## config.mk

```make
export PLATFORM = ihp-sg13g2
export DESIGN_NAME = my_sopc_sysid_timeout
export DESIGN_NICKNAME = d
export VERILOG_FILES = /design/src/rtl/my_sopc_sysid_timeout.sv
export SDC_FILE = /design/constraint.sdc
export NUM_CORES = 1
export LEC_CHECK = 0
export ABC_CLOCK_PERIOD_IN_PS = 820
export BUFFER_PORTS_ARGS = -buffer_cell sg13g2_buf_2
export CORE_AREA = 20 20 83 86
export CTS_CLUSTER_SIZE = 7
export DETAILED_ROUTE_END_ITERATION = 8
export DIE_AREA = 0 0 103 106
export PLACE_DENSITY_LB_ADDON = 0.05
export SYNTH_ARGS = -nofsm -noshare
export SYNTH_HDL_FRONTEND = slang
export SYNTH_SLANG_ARGS = --single-unit
```

## constraint.sdc

```tcl
create_clock -name clock -period 0.82 [get_ports clock]
set_input_delay 0.205 -clock clock [delete_from_list [all_inputs] [get_ports clock]]
set_output_delay 0.205 -clock clock [all_outputs]
set_load 0.005 [all_outputs]
```

## src/rtl/my_sopc_sysid_timeout.sv

```systemverilog
// Read-response timeout counter for the system-ID checker.
// Loaded with TIMEOUT_CYCLES when a read is accepted, then decremented on
// every waiting cycle that has no read data. 'expiring' flags the waiting
// cycle whose decrement would take the count to zero, so a read gets exactly
// TIMEOUT_CYCLES waiting cycles before it is abandoned.
// Ports:
//   clock    in  system clock
//   reset    in  asynchronous, active-high reset
//   load     in  reload the counter (read accepted this cycle)
//   dec      in  waiting cycle without readdatavalid
//   expiring out this decrement exhausts the budget
module my_sopc_sysid_timeout #(
  parameter int unsigned TIMEOUT_CYCLES = 16,
  parameter int unsigned CW             = $clog2(TIMEOUT_CYCLES + 1)
) (
  input  logic clock,
  input  logic reset,
  input  logic load,
  input  logic dec,
  output logic expiring
);

  localparam logic [CW-1:0] LOAD_VALUE = CW'(TIMEOUT_CYCLES);

  logic [CW-1:0] count;

  always_ff @(posedge clock or posedge reset) begin
    if (reset) begin
      count <= '0;
    end else if (load) begin
      count <= LOAD_VALUE;
    end else if (dec && (count != '0)) begin
      count <= count - CW'(1);
    end
  end

  assign expiring = dec && (count == CW'(1));

endmodule

```

==> qor.yml, run 1 <==
run_status:
  run_status: "finished, violations left"
  violations: "negative setup slack"
power:
  switching_share_pct: 20.5
  seq_power_share_pct: 61.0
  power.internal_mw: 0.491
  p_total_mw: 0.617
  combPwrFrac_pct: 16.8
  power_leakage_nw: 198
  ir_worst_vdd_uv: 1080
  switching_power_mw: 0.126
  power_density_nw_per_um2: 1020
  pwr-share-clk_pct: 22.2
floorplanning:
  coreArea_um2: 3770
  die_area_um2: 10900
  fp-row-count: 16
  initial_core_util_pct: 12.4
  die_w_um: 103
  die_h_um: 106
  ios: 5
  well_tap_count: 0
worst_setup_path:
  cp_data_arrival_time_ns: 0.69
  end_kind: "output pin"
  r2r_setup_slack_ns: 0.06
  startpoint_type: "flip-flop"
  crit_type: "flip-flop to output pin"
  cpMaxStageDelayCell: "dfrbpq_2"
  crit_buf_inv: 1
  timing.rr.end: "count[3]"
  r2r_cells: 4
  crit_path_max_fanout: 2
  critical_path.cell_chain: "nor4_2, and3_1, buf_2"
  r2r-start: "count[2]"
  slowest_delay_ns: 0.19
  crit_family: "simple AND/OR/NAND/NOR gates"
  cp.required_ns: 0.61
clock_tree:
  numCtsBuffers: 3
  clock_sinks: 5
  clk_latency_ns: 0.14
  cts_buffer_depth: 2
  clk_pin_slew_ns: 0.04
  htreeDepth: 1
  root_buffer: "buf_2"
  cts_tree: "built"
detailed_routing:
  drc: 0
  drt_iter0_drc: 13
  wl_per_cell_um: 23.8
  wl_mm: 1.02
  ant_nets: 0
  vias: 255
  vias_per_cell: 5.93
  first_pass_iters: 2
timing:
  hold_viol_final: 0
  fmax_mhz: 1120
  finClkSkew_ns: 0.00169
  setup_tns_ns: -0.0768
  drv_fanout: 0
  relSlewSlack_pct: 93.8
  final-setup-viol-count: 1
  fin_crit_ns: 0.897
  fin_ws_ns: -0.0768
  max_slew.worst_pin.slew_ns: 0.155
  drv_slew: 0
  fin_crit_sh_pct: 109
  rsz0062_at_grt: "yes"
placement:
  routabilityCongestion: 0.483
  dpl_worst_slack_ns: 0.0213
  placed_area_um2: 546
  dp_hpwl_um: 818
  io_buffers: 4
global_route:
  grt_pass1_vias: 255
  antenna_found_initial: 0
  overflow: 0
  grt_max_degree: 8
  grt.total_usage_pct: 1.49
  grt_pass1_wl_mm: 1.59
yosys:
  yosysTopAreaCellShare_pct: 52.5
  yosysTopAreaCell: "dfrbpq_1"
  syn_avg_cell_area_um2: 16.7
  syn-cell-area_um2: 466
  ys_seq_area_share_pct: 52.5
  yosys_warnings: 1
  synthCells: 28
  synth_seq_cells: 5
  yosysUniqueCellTypes: 15
  synth.area.top_cells: "dfrbpq_1, o21ai_1, or4_1, a21oi_1, nor3_1"
  synth_fp_nets: 32
layout:
  top_regs: "count: 5 flops"
  regMostFlops: "count"
  area_growth_pct: 30.0
  final_cell_area_um2: 606
  layout-drive-gt1-share_pct: 30.2
  diodes: 0
  fin_nets: 48
  largest_reg_flops: 5
worst_hold_path:
  worstHoldPathType: "primary input to flip-flop"
  hp-start: "load"
  hold_end: "count[3]"
  holdPathStages: 2
flow_run:
  cap_violations: 0
==> routing by layer <==
| layer | track usage, % | vias to the layer above | routed length (um) |
|---|---|---|---|
| Metal2 | 3.45 | 122 | 507 |
| Metal4 | 0 | 0 | 0 |
| Metal5 | 0 | - | 0 |
| Metal3 | 2.63 | 0 | 514 |
| Metal1 | - | 133 | - |
==> worst max path at each step <==
stage | slack (ns) | endpoint | depth (start not counted) | from
finish | -0.08 | expiring | 3 | count[4]
global route | -0.13 | expiring | 3 | count[4]
CTS | -0.09 | expiring | 3 | count[4]
detailed placement | 0.02 | count[3] | 4 | dec
global placement | 0.01 | count[3] | 4 | dec
floorplan | 0.09 | expiring | 2 | count[2]
==> stage by stage <==
step / hold WS (ns) / util, % / cells
3_5_place_dp: 0.357 / 14.5 / 38
3_3_place_gp: 0.358 / 14.5 / 38
5_1_grt: 0.205 / 16.1 / 43
2_1_floorplan: 0.258 / - / 28
4_1_cts: 0.207 / 15.9 / 43
6_report: 0.215 / 16.1 / 43
==> placed cells by master, fill, tap and decap left out, drive strengths merged <==
| master | n |
|---|---|
| buf | 14 |
| nand2 | 1 |
| or2 | 1 |
| dfrbpq | 5 |
| and2 | 1 |
| inv | 4 |
| nor2 | 1 |
| nand2b | 2 |
| and3 | 1 |
| o21ai | 4 |
| nor3 | 2 |
| a21oi | 3 |
| or3 | 1 |
| nor4 | 1 |
| or4 | 2 |
==> final cells by class <==
type                            count  area [um^2]
Fill cell                         287         3170
Sequential cell                     5          247
Multi-Input combinational cell     20          221
Timing Repair Buffer               11         88.9
Clock buffer                        3         27.2
Inverter                            3         16.3
Clock inverter                      1         5.44
==> cell usage after synthesis, drive strengths merged <==
library cell and number:
inv 3, or2 1, nand2b 2, or4 2, nor4 1, and3 1
dfrbpq 5, a21oi 3, or3 1, o21ai 4, nor2 1, nor3 2
nand2 1, and2 1
==> power groups by stage <==
stage	registers, mW	clock network (mW)	logic (mW)
after detailed placement	0.377	0	0.0951
after floorplan	0.380	0	0.0530
final	0.377	0.137	0.104
after global placement	0.377	0	0.0970
after CTS	0.378	0.139	0.101
after global routing	0.379	0.157	0.115
==> worst reg2reg max path, stage by stage, from the launching register on <==
cell and delay [ns]:
dfrbpq_1 0.19, buf_2 0.09, or2_1 0.13, or4_1 0.17
a21oi_2 0.06
==> logic make-up after synthesis <==
family                 share of synthesized area, %
AOI/OAI and AO/OA                              13.6
buffers and inverters                          3.50
DFF                                            52.5
and+or+nand+nor                                30.4
==> repair_timing <==
action / 4_1_cts / 5_1_grt
hold buffers: 0 / 0
hold endpoints to repair: 0 / 0
pin swaps: 2 / 0
endpoints found under the setup margin: 1 / 2
setup buffers: 1 / 0
gates resized for setup: 2 / 2
No activity file was read; power rests on OpenSTA's default activity.
==> run 2: changes to the inputs <==
--- a/config.mk
+++ b/config.mk
@@ -5,6 +5,7 @@
 export SDC_FILE = /design/constraint.sdc
 export NUM_CORES = 1
 export LEC_CHECK = 0
+export ABC_AREA = 1
 export ABC_CLOCK_PERIOD_IN_PS = 820
 export BUFFER_PORTS_ARGS = -buffer_cell sg13g2_buf_2
 export CORE_AREA = 20 20 83 86
==> qor.yml, run 2 <==
worst_setup_path:
  cp_data_arrival_time_ns: 0.65
  startpoint_type: "flip-flop"
  end_kind: "output pin"
  cp.required_ns: 0.61
  r2r_cells: 7
  crit_path_max_fanout: 2
  crit_type: "flip-flop to output pin"
  critPathLaunch: "count[2]"
  timing.rr.end: "count[3]"
  r2r_setup_slack_ns: 0
  r2r-start: "count[2]"
  cp-endpoint: "expiring"
yosys:
  synth.area.top_cells: "dfrbpq_1, nand2_1, inv_1, a21oi_1, nand3_1"
  synth_seq_cells: 5
  syn_avg_cell_area_um2: 12.9
  yosysUniqueCellTypes: 11
  syn-cell-area_um2: 515
  synth_fp_nets: 44
  synth_common_cells: "nand2_1, inv_1, dfrbpq_1"
  synth.most_common_cell: "nand2_1"
  synthCells: 40
  yosysTopAreaCellShare_pct: 47.5
  synth_ff_type: "dfrbpq_1"
  yosysTopAreaCell: "dfrbpq_1"
  ys_seq_area_share_pct: 47.5
  yosys_warnings: 1
power:
  power_leakage_nw: 192
  power_density_nw_per_um2: 950
  ir_worst_vdd_uv: 5850
  p_total_mw: 0.629
timing:
  relSlewSlack_pct: 94.8
  fin_ws_ns: -0.0377
  setup_tns_ns: -0.0377
  finClkSkew_ns: 0.00330
  max_slew.worst_pin.slew_ns: 0.131
  hold_viol_final: 0
  rsz0062_at_grt: "yes"
  final-setup-viol-count: 1
  fin_crit_ns: 0.858
  drv_fanout: 0
  fmax_mhz: 1170
  drv_slew: 0
  fin_crit_sh_pct: 105
clock_tree:
  hold_buffers: 0
  root_buffer: "buf_2"
  htreeDepth: 1
  clock_sinks: 5
  numCtsBuffers: 3
  cts_tree: "built"
  cts_buffer_depth: 2
  clk_latency_ns: 0.14
  clk_pin_slew_ns: 0.04
placement:
  dpl_worst_slack_ns: 0.0372
  dp_hpwl_um: 827
  dp_cells: 47
  io_buffers: 4
  routabilityCongestion: 0.458
worst_hold_path:
  holdPathStages: 2
  worstHoldPathType: "primary input to flip-flop"
detailed_routing:
  drt_iter0_drc: 7
  first_pass_iters: 3
  ant_nets: 0
  vias: 267
  drc: 0
  metal3_length_um: 376
  vias_per_cell: 4.94
  wl_per_cell_um: 18.8
  wl_metal4_um: 0
  wl_mm: 1.01
  wl_metal2_um: 637
floorplanning:
  die_w_um: 103
  coreArea_um2: 3770
  initial_core_util_pct: 13.7
  well_tap_count: 0
  die_area_um2: 10900
  fp-row-count: 16
  ios: 5
  die_h_um: 106
layout:
  final_cell_mix: "nand2_1, inv_1, buf_2"
  top_regs: "count: 5 flops"
  area_growth_pct: 28.5
  instances_no_fill: 54
  largest_reg_flops: 5
  final_common_cell: "nand2_1"
  layout-drive-gt1-share_pct: 33.3
  diodes: 0
  regMostFlops: "count"
  fin_nets: 59
run_status:
  run_status: "finished, violations left"
  violations: "negative setup slack"
global_route:
  grt_max_degree: 6
  overflow: 0
  grt.total_usage_pct: 1.51
  antenna_found_initial: 0
  grt_pass1_vias: 273
  grt_pass1_wl_mm: 1.68
flow_run:
  cap_violations: 0
-- run 2: changes by cell type after synthesis, sizes merged, moves of 2 or more --
cell	delta
nand2	+10
nor3	-2
or4	-2
nor2	+3
nand3	+3
inv	+5
-- run 2: cell families after synthesis --
logic type	after synthesis	synth area share (%)
buf+inv	8	8.45
compound gates	6	10.6
flops	5	47.5
simple gates	21	33.5
-- run 2: through the flow --
stage	util, %	hold WS (ns)	instance area, um^2
detailed placement	15.2	0.306	573
CTS	16.7	0.177	631
finish	17.5	0.181	662
global placement	15.2	0.313	573
floorplan	-	0.258	515
global route	17.5	0.166	662
-- run 2: worst min-delay path by stage --
stage              from        to  slack [ns]
2_1_floorplan      load  count[0]        0.26
3_3_place_gp   count[4]  count[4]        0.31
3_5_place_dp   count[4]  count[4]        0.31
4_1_cts            load  count[0]        0.18
5_1_grt            load  count[0]        0.17
6_report           load  count[0]        0.18
-- run 2: report_power, final --
group / switching (mW) / total [mW] / internal, mW
Sequential: 0.0139 / 0.380 / 0.366
Combinational: 0.0661 / 0.115 / 0.0493
Clock: 0.0585 / 0.134 / 0.0753
-- run 2: area by class of cell --
class | count | area (um^2)
Multi-Input combinational cell | 27 | 252
Inverter | 8 | 43.5
Sequential cell | 5 | 252
Timing Repair Buffer | 10 | 81.6
Clock buffer | 3 | 27.2
Fill cell | 297 | 3110
Clock inverter | 1 | 5.44
-- run 2: repair_timing --
action                                  4_1_cts  5_1_grt
endpoints found under the setup margin        1        5
endpoints found under the hold margin         0        0
resized for setup                             4        5
pin swaps                                     1        5
setup buffers                                 1        3
-- run 2: critical path: stages, from the launching register on --
cell and delay [ns]:
dfrbpq_2 0.19, nor2_2 0.07, nand2_2 0.06, nor4_2 0.09, buf_2 0.10
-- run 2: routing by layer --
layer / share of wire (%) / GRT usage, %
Metal3: 37 / 2.17
Metal2: 63 / 4.18
Metal5: 0 / 0
Metal4: 0 / 0
==> run 3: changes to the inputs <==
--- a/config.mk
+++ b/config.mk
@@ -12,6 +12,7 @@
 export CTS_CLUSTER_SIZE = 7
 export DETAILED_ROUTE_END_ITERATION = 8
 export DIE_AREA = 0 0 103 106
+export MAX_ROUTING_LAYER = Metal4
 export PLACE_DENSITY_LB_ADDON = 0.05
 export SYNTH_ARGS = -nofsm -noshare
 export SYNTH_HDL_FRONTEND = slang
==> qor.yml, run 3 (same netlist as run 2, synthesis figures left out) <==
layout:
  instances_no_fill: 54
  final_cell_mix: "nand2_1, inv_1, buf_2"
  layout-drive-gt1-share_pct: 33.3
  final_common_cell: "nand2_1"
  diodes: 0
  final_cell_area_um2: 662
  fin_nets: 59
  top_regs: "count: 5 flops"
  postLayoutCoreUtil_pct: 17.5
  regMostFlops: "count"
  largest_reg_flops: 5
  area_growth_pct: 28.5
placement:
  dp_hpwl_um: 827
  io_buffers: 4
  dp_cells: 47
  routabilityCongestion: 0.564
  placed_area_um2: 573
worst_setup_path:
  critical_path.cell_chain: "nor2_2, nand2_2, nor4_2, buf_2"
  r2r_cells: 7
  r2r_setup_slack_ns: 0
  cpMaxStageDelayCell: "dfrbpq_2"
  crit_path_max_fanout: 2
  cp_data_arrival_time_ns: 0.65
  critPathLaunch: "count[2]"
  cp.required_ns: 0.61
  startpoint_type: "flip-flop"
  end_kind: "output pin"
  crit_type: "flip-flop to output pin"
  timing.rr.end: "count[3]"
  r2r-start: "count[2]"
  cp-endpoint: "expiring"
  slowest_delay_ns: 0.19
timing:
  rsz0062_at_grt: "yes"
  drv_slew: 0
  fin_ws_ns: -0.0384
  fin_crit_ns: 0.858
  hold_viol_final: 0
  final-setup-viol-count: 2
  finClkSkew_ns: 0.00330
  drv_fanout: 0
  fin_crit_sh_pct: 105
  setup_tns_ns: -0.0388
  relSlewSlack_pct: 94.8
  hold_ws_ns: 0.181
  fmax_mhz: 1160
  max_slew.worst_pin.slew_ns: 0.131
power:
  ir_worst_vdd_uv: 5850
  power_leakage_nw: 192
  power_density_nw_per_um2: 950
global_route:
  grt_max_degree: 6
  antenna_found_initial: 0
  overflow: 0
  grt.total_usage_pct: 2.13
  grt_pass1_wl_mm: 1.68
  grt_pass1_vias: 276
floorplanning:
  die_w_um: 103
  ios: 5
  well_tap_count: 0
  fp-row-count: 16
  die_area_um2: 10900
  die_h_um: 106
  coreArea_um2: 3770
  initial_core_util_pct: 13.7
run_status:
  violations: "negative setup slack"
  run_status: "finished, violations left"
clock_tree:
  clk_pin_slew_ns: 0.04
  root_buffer: "buf_2"
  numCtsBuffers: 3
  hold_buffers: 0
  clk_latency_ns: 0.14
  cts_tree: "built"
  clock_sinks: 5
  cts_buffer_depth: 2
  htreeDepth: 1
detailed_routing:
  drc: 0
  wl_per_cell_um: 18.7
  wl_mm: 1.01
  vias: 265
  ant_nets: 0
  drt_iter0_drc: 9
  first_pass_iters: 2
  vias_per_cell: 4.91
worst_hold_path:
  worstHoldPathType: "primary input to flip-flop"
flow_run:
  cap_violations: 0
[run 3: worst min path at each step]
stage             start        to  slack [ns]  depth (start not counted)
6_report           load  count[0]        0.18                          2
5_1_grt            load  count[0]        0.17                          2
4_1_cts            load  count[0]        0.18                          2
3_5_place_dp   count[4]  count[4]        0.31                          2
3_3_place_gp   count[4]  count[4]        0.31                          2
2_1_floorplan      load  count[0]        0.26                          1
[run 3: what timing repair did]
action | in CTS | in global routing
resized for setup | 4 | 5
endpoints found under the setup margin | 1 | 5
pin swaps | 1 | 5
setup buffers | 1 | 3
cloned | 0 | 0
[run 3: final cells by class]
| class | instances | area (um^2) |
|---|---|---|
| multi-input cells | 27 | 252 |
| inverters | 8 | 43.5 |
| repair buffers | 10 | 81.6 |
| fillers | 297 | 3110 |
| clock buffers | 3 | 27.2 |
| clock inverters | 1 | 5.44 |
| flip-flops and latches | 5 | 252 |
[run 3: per-layer routing]
metal / wire [um] / global-route usage, % / share of wire [%] / vias up
Metal2: 636 / 4.18 / 63 / 110
Metal4: 0 / 0 / 0 / 0
Metal1: - / - / - / 155
Metal3: 374 / 2.17 / 37 / 0
Metal5: 0 / - / 0 / -
[run 3: stage by stage]
| stage | total power, mW | worst slack [ns] |
|---|---|---|
| 2_1_floorplan | 0.439 | 0.162 |
| 3_3_place_gp | 0.475 | 0.0453 |
| 3_5_place_dp | 0.473 | 0.0372 |
| 4_1_cts | 0.619 | -0.0605 |
| 5_1_grt | 0.665 | -0.0810 |
| 6_report | 0.629 | -0.0384 |
[run 3: where the power goes]
part | switching (mW) | total, mW | internal, mW
Clock | 0.0585 | 0.134 | 0.0753
Combinational | 0.0655 | 0.115 | 0.0493
Sequential | 0.0139 | 0.380 | 0.366
[run 3: critical path: cells and delay by family (launching register included)]
kind | cells | cell delay, ns
simple gates | 3 | 0.22
flops | 1 | 0.19
buf+inv | 1 | 0.10
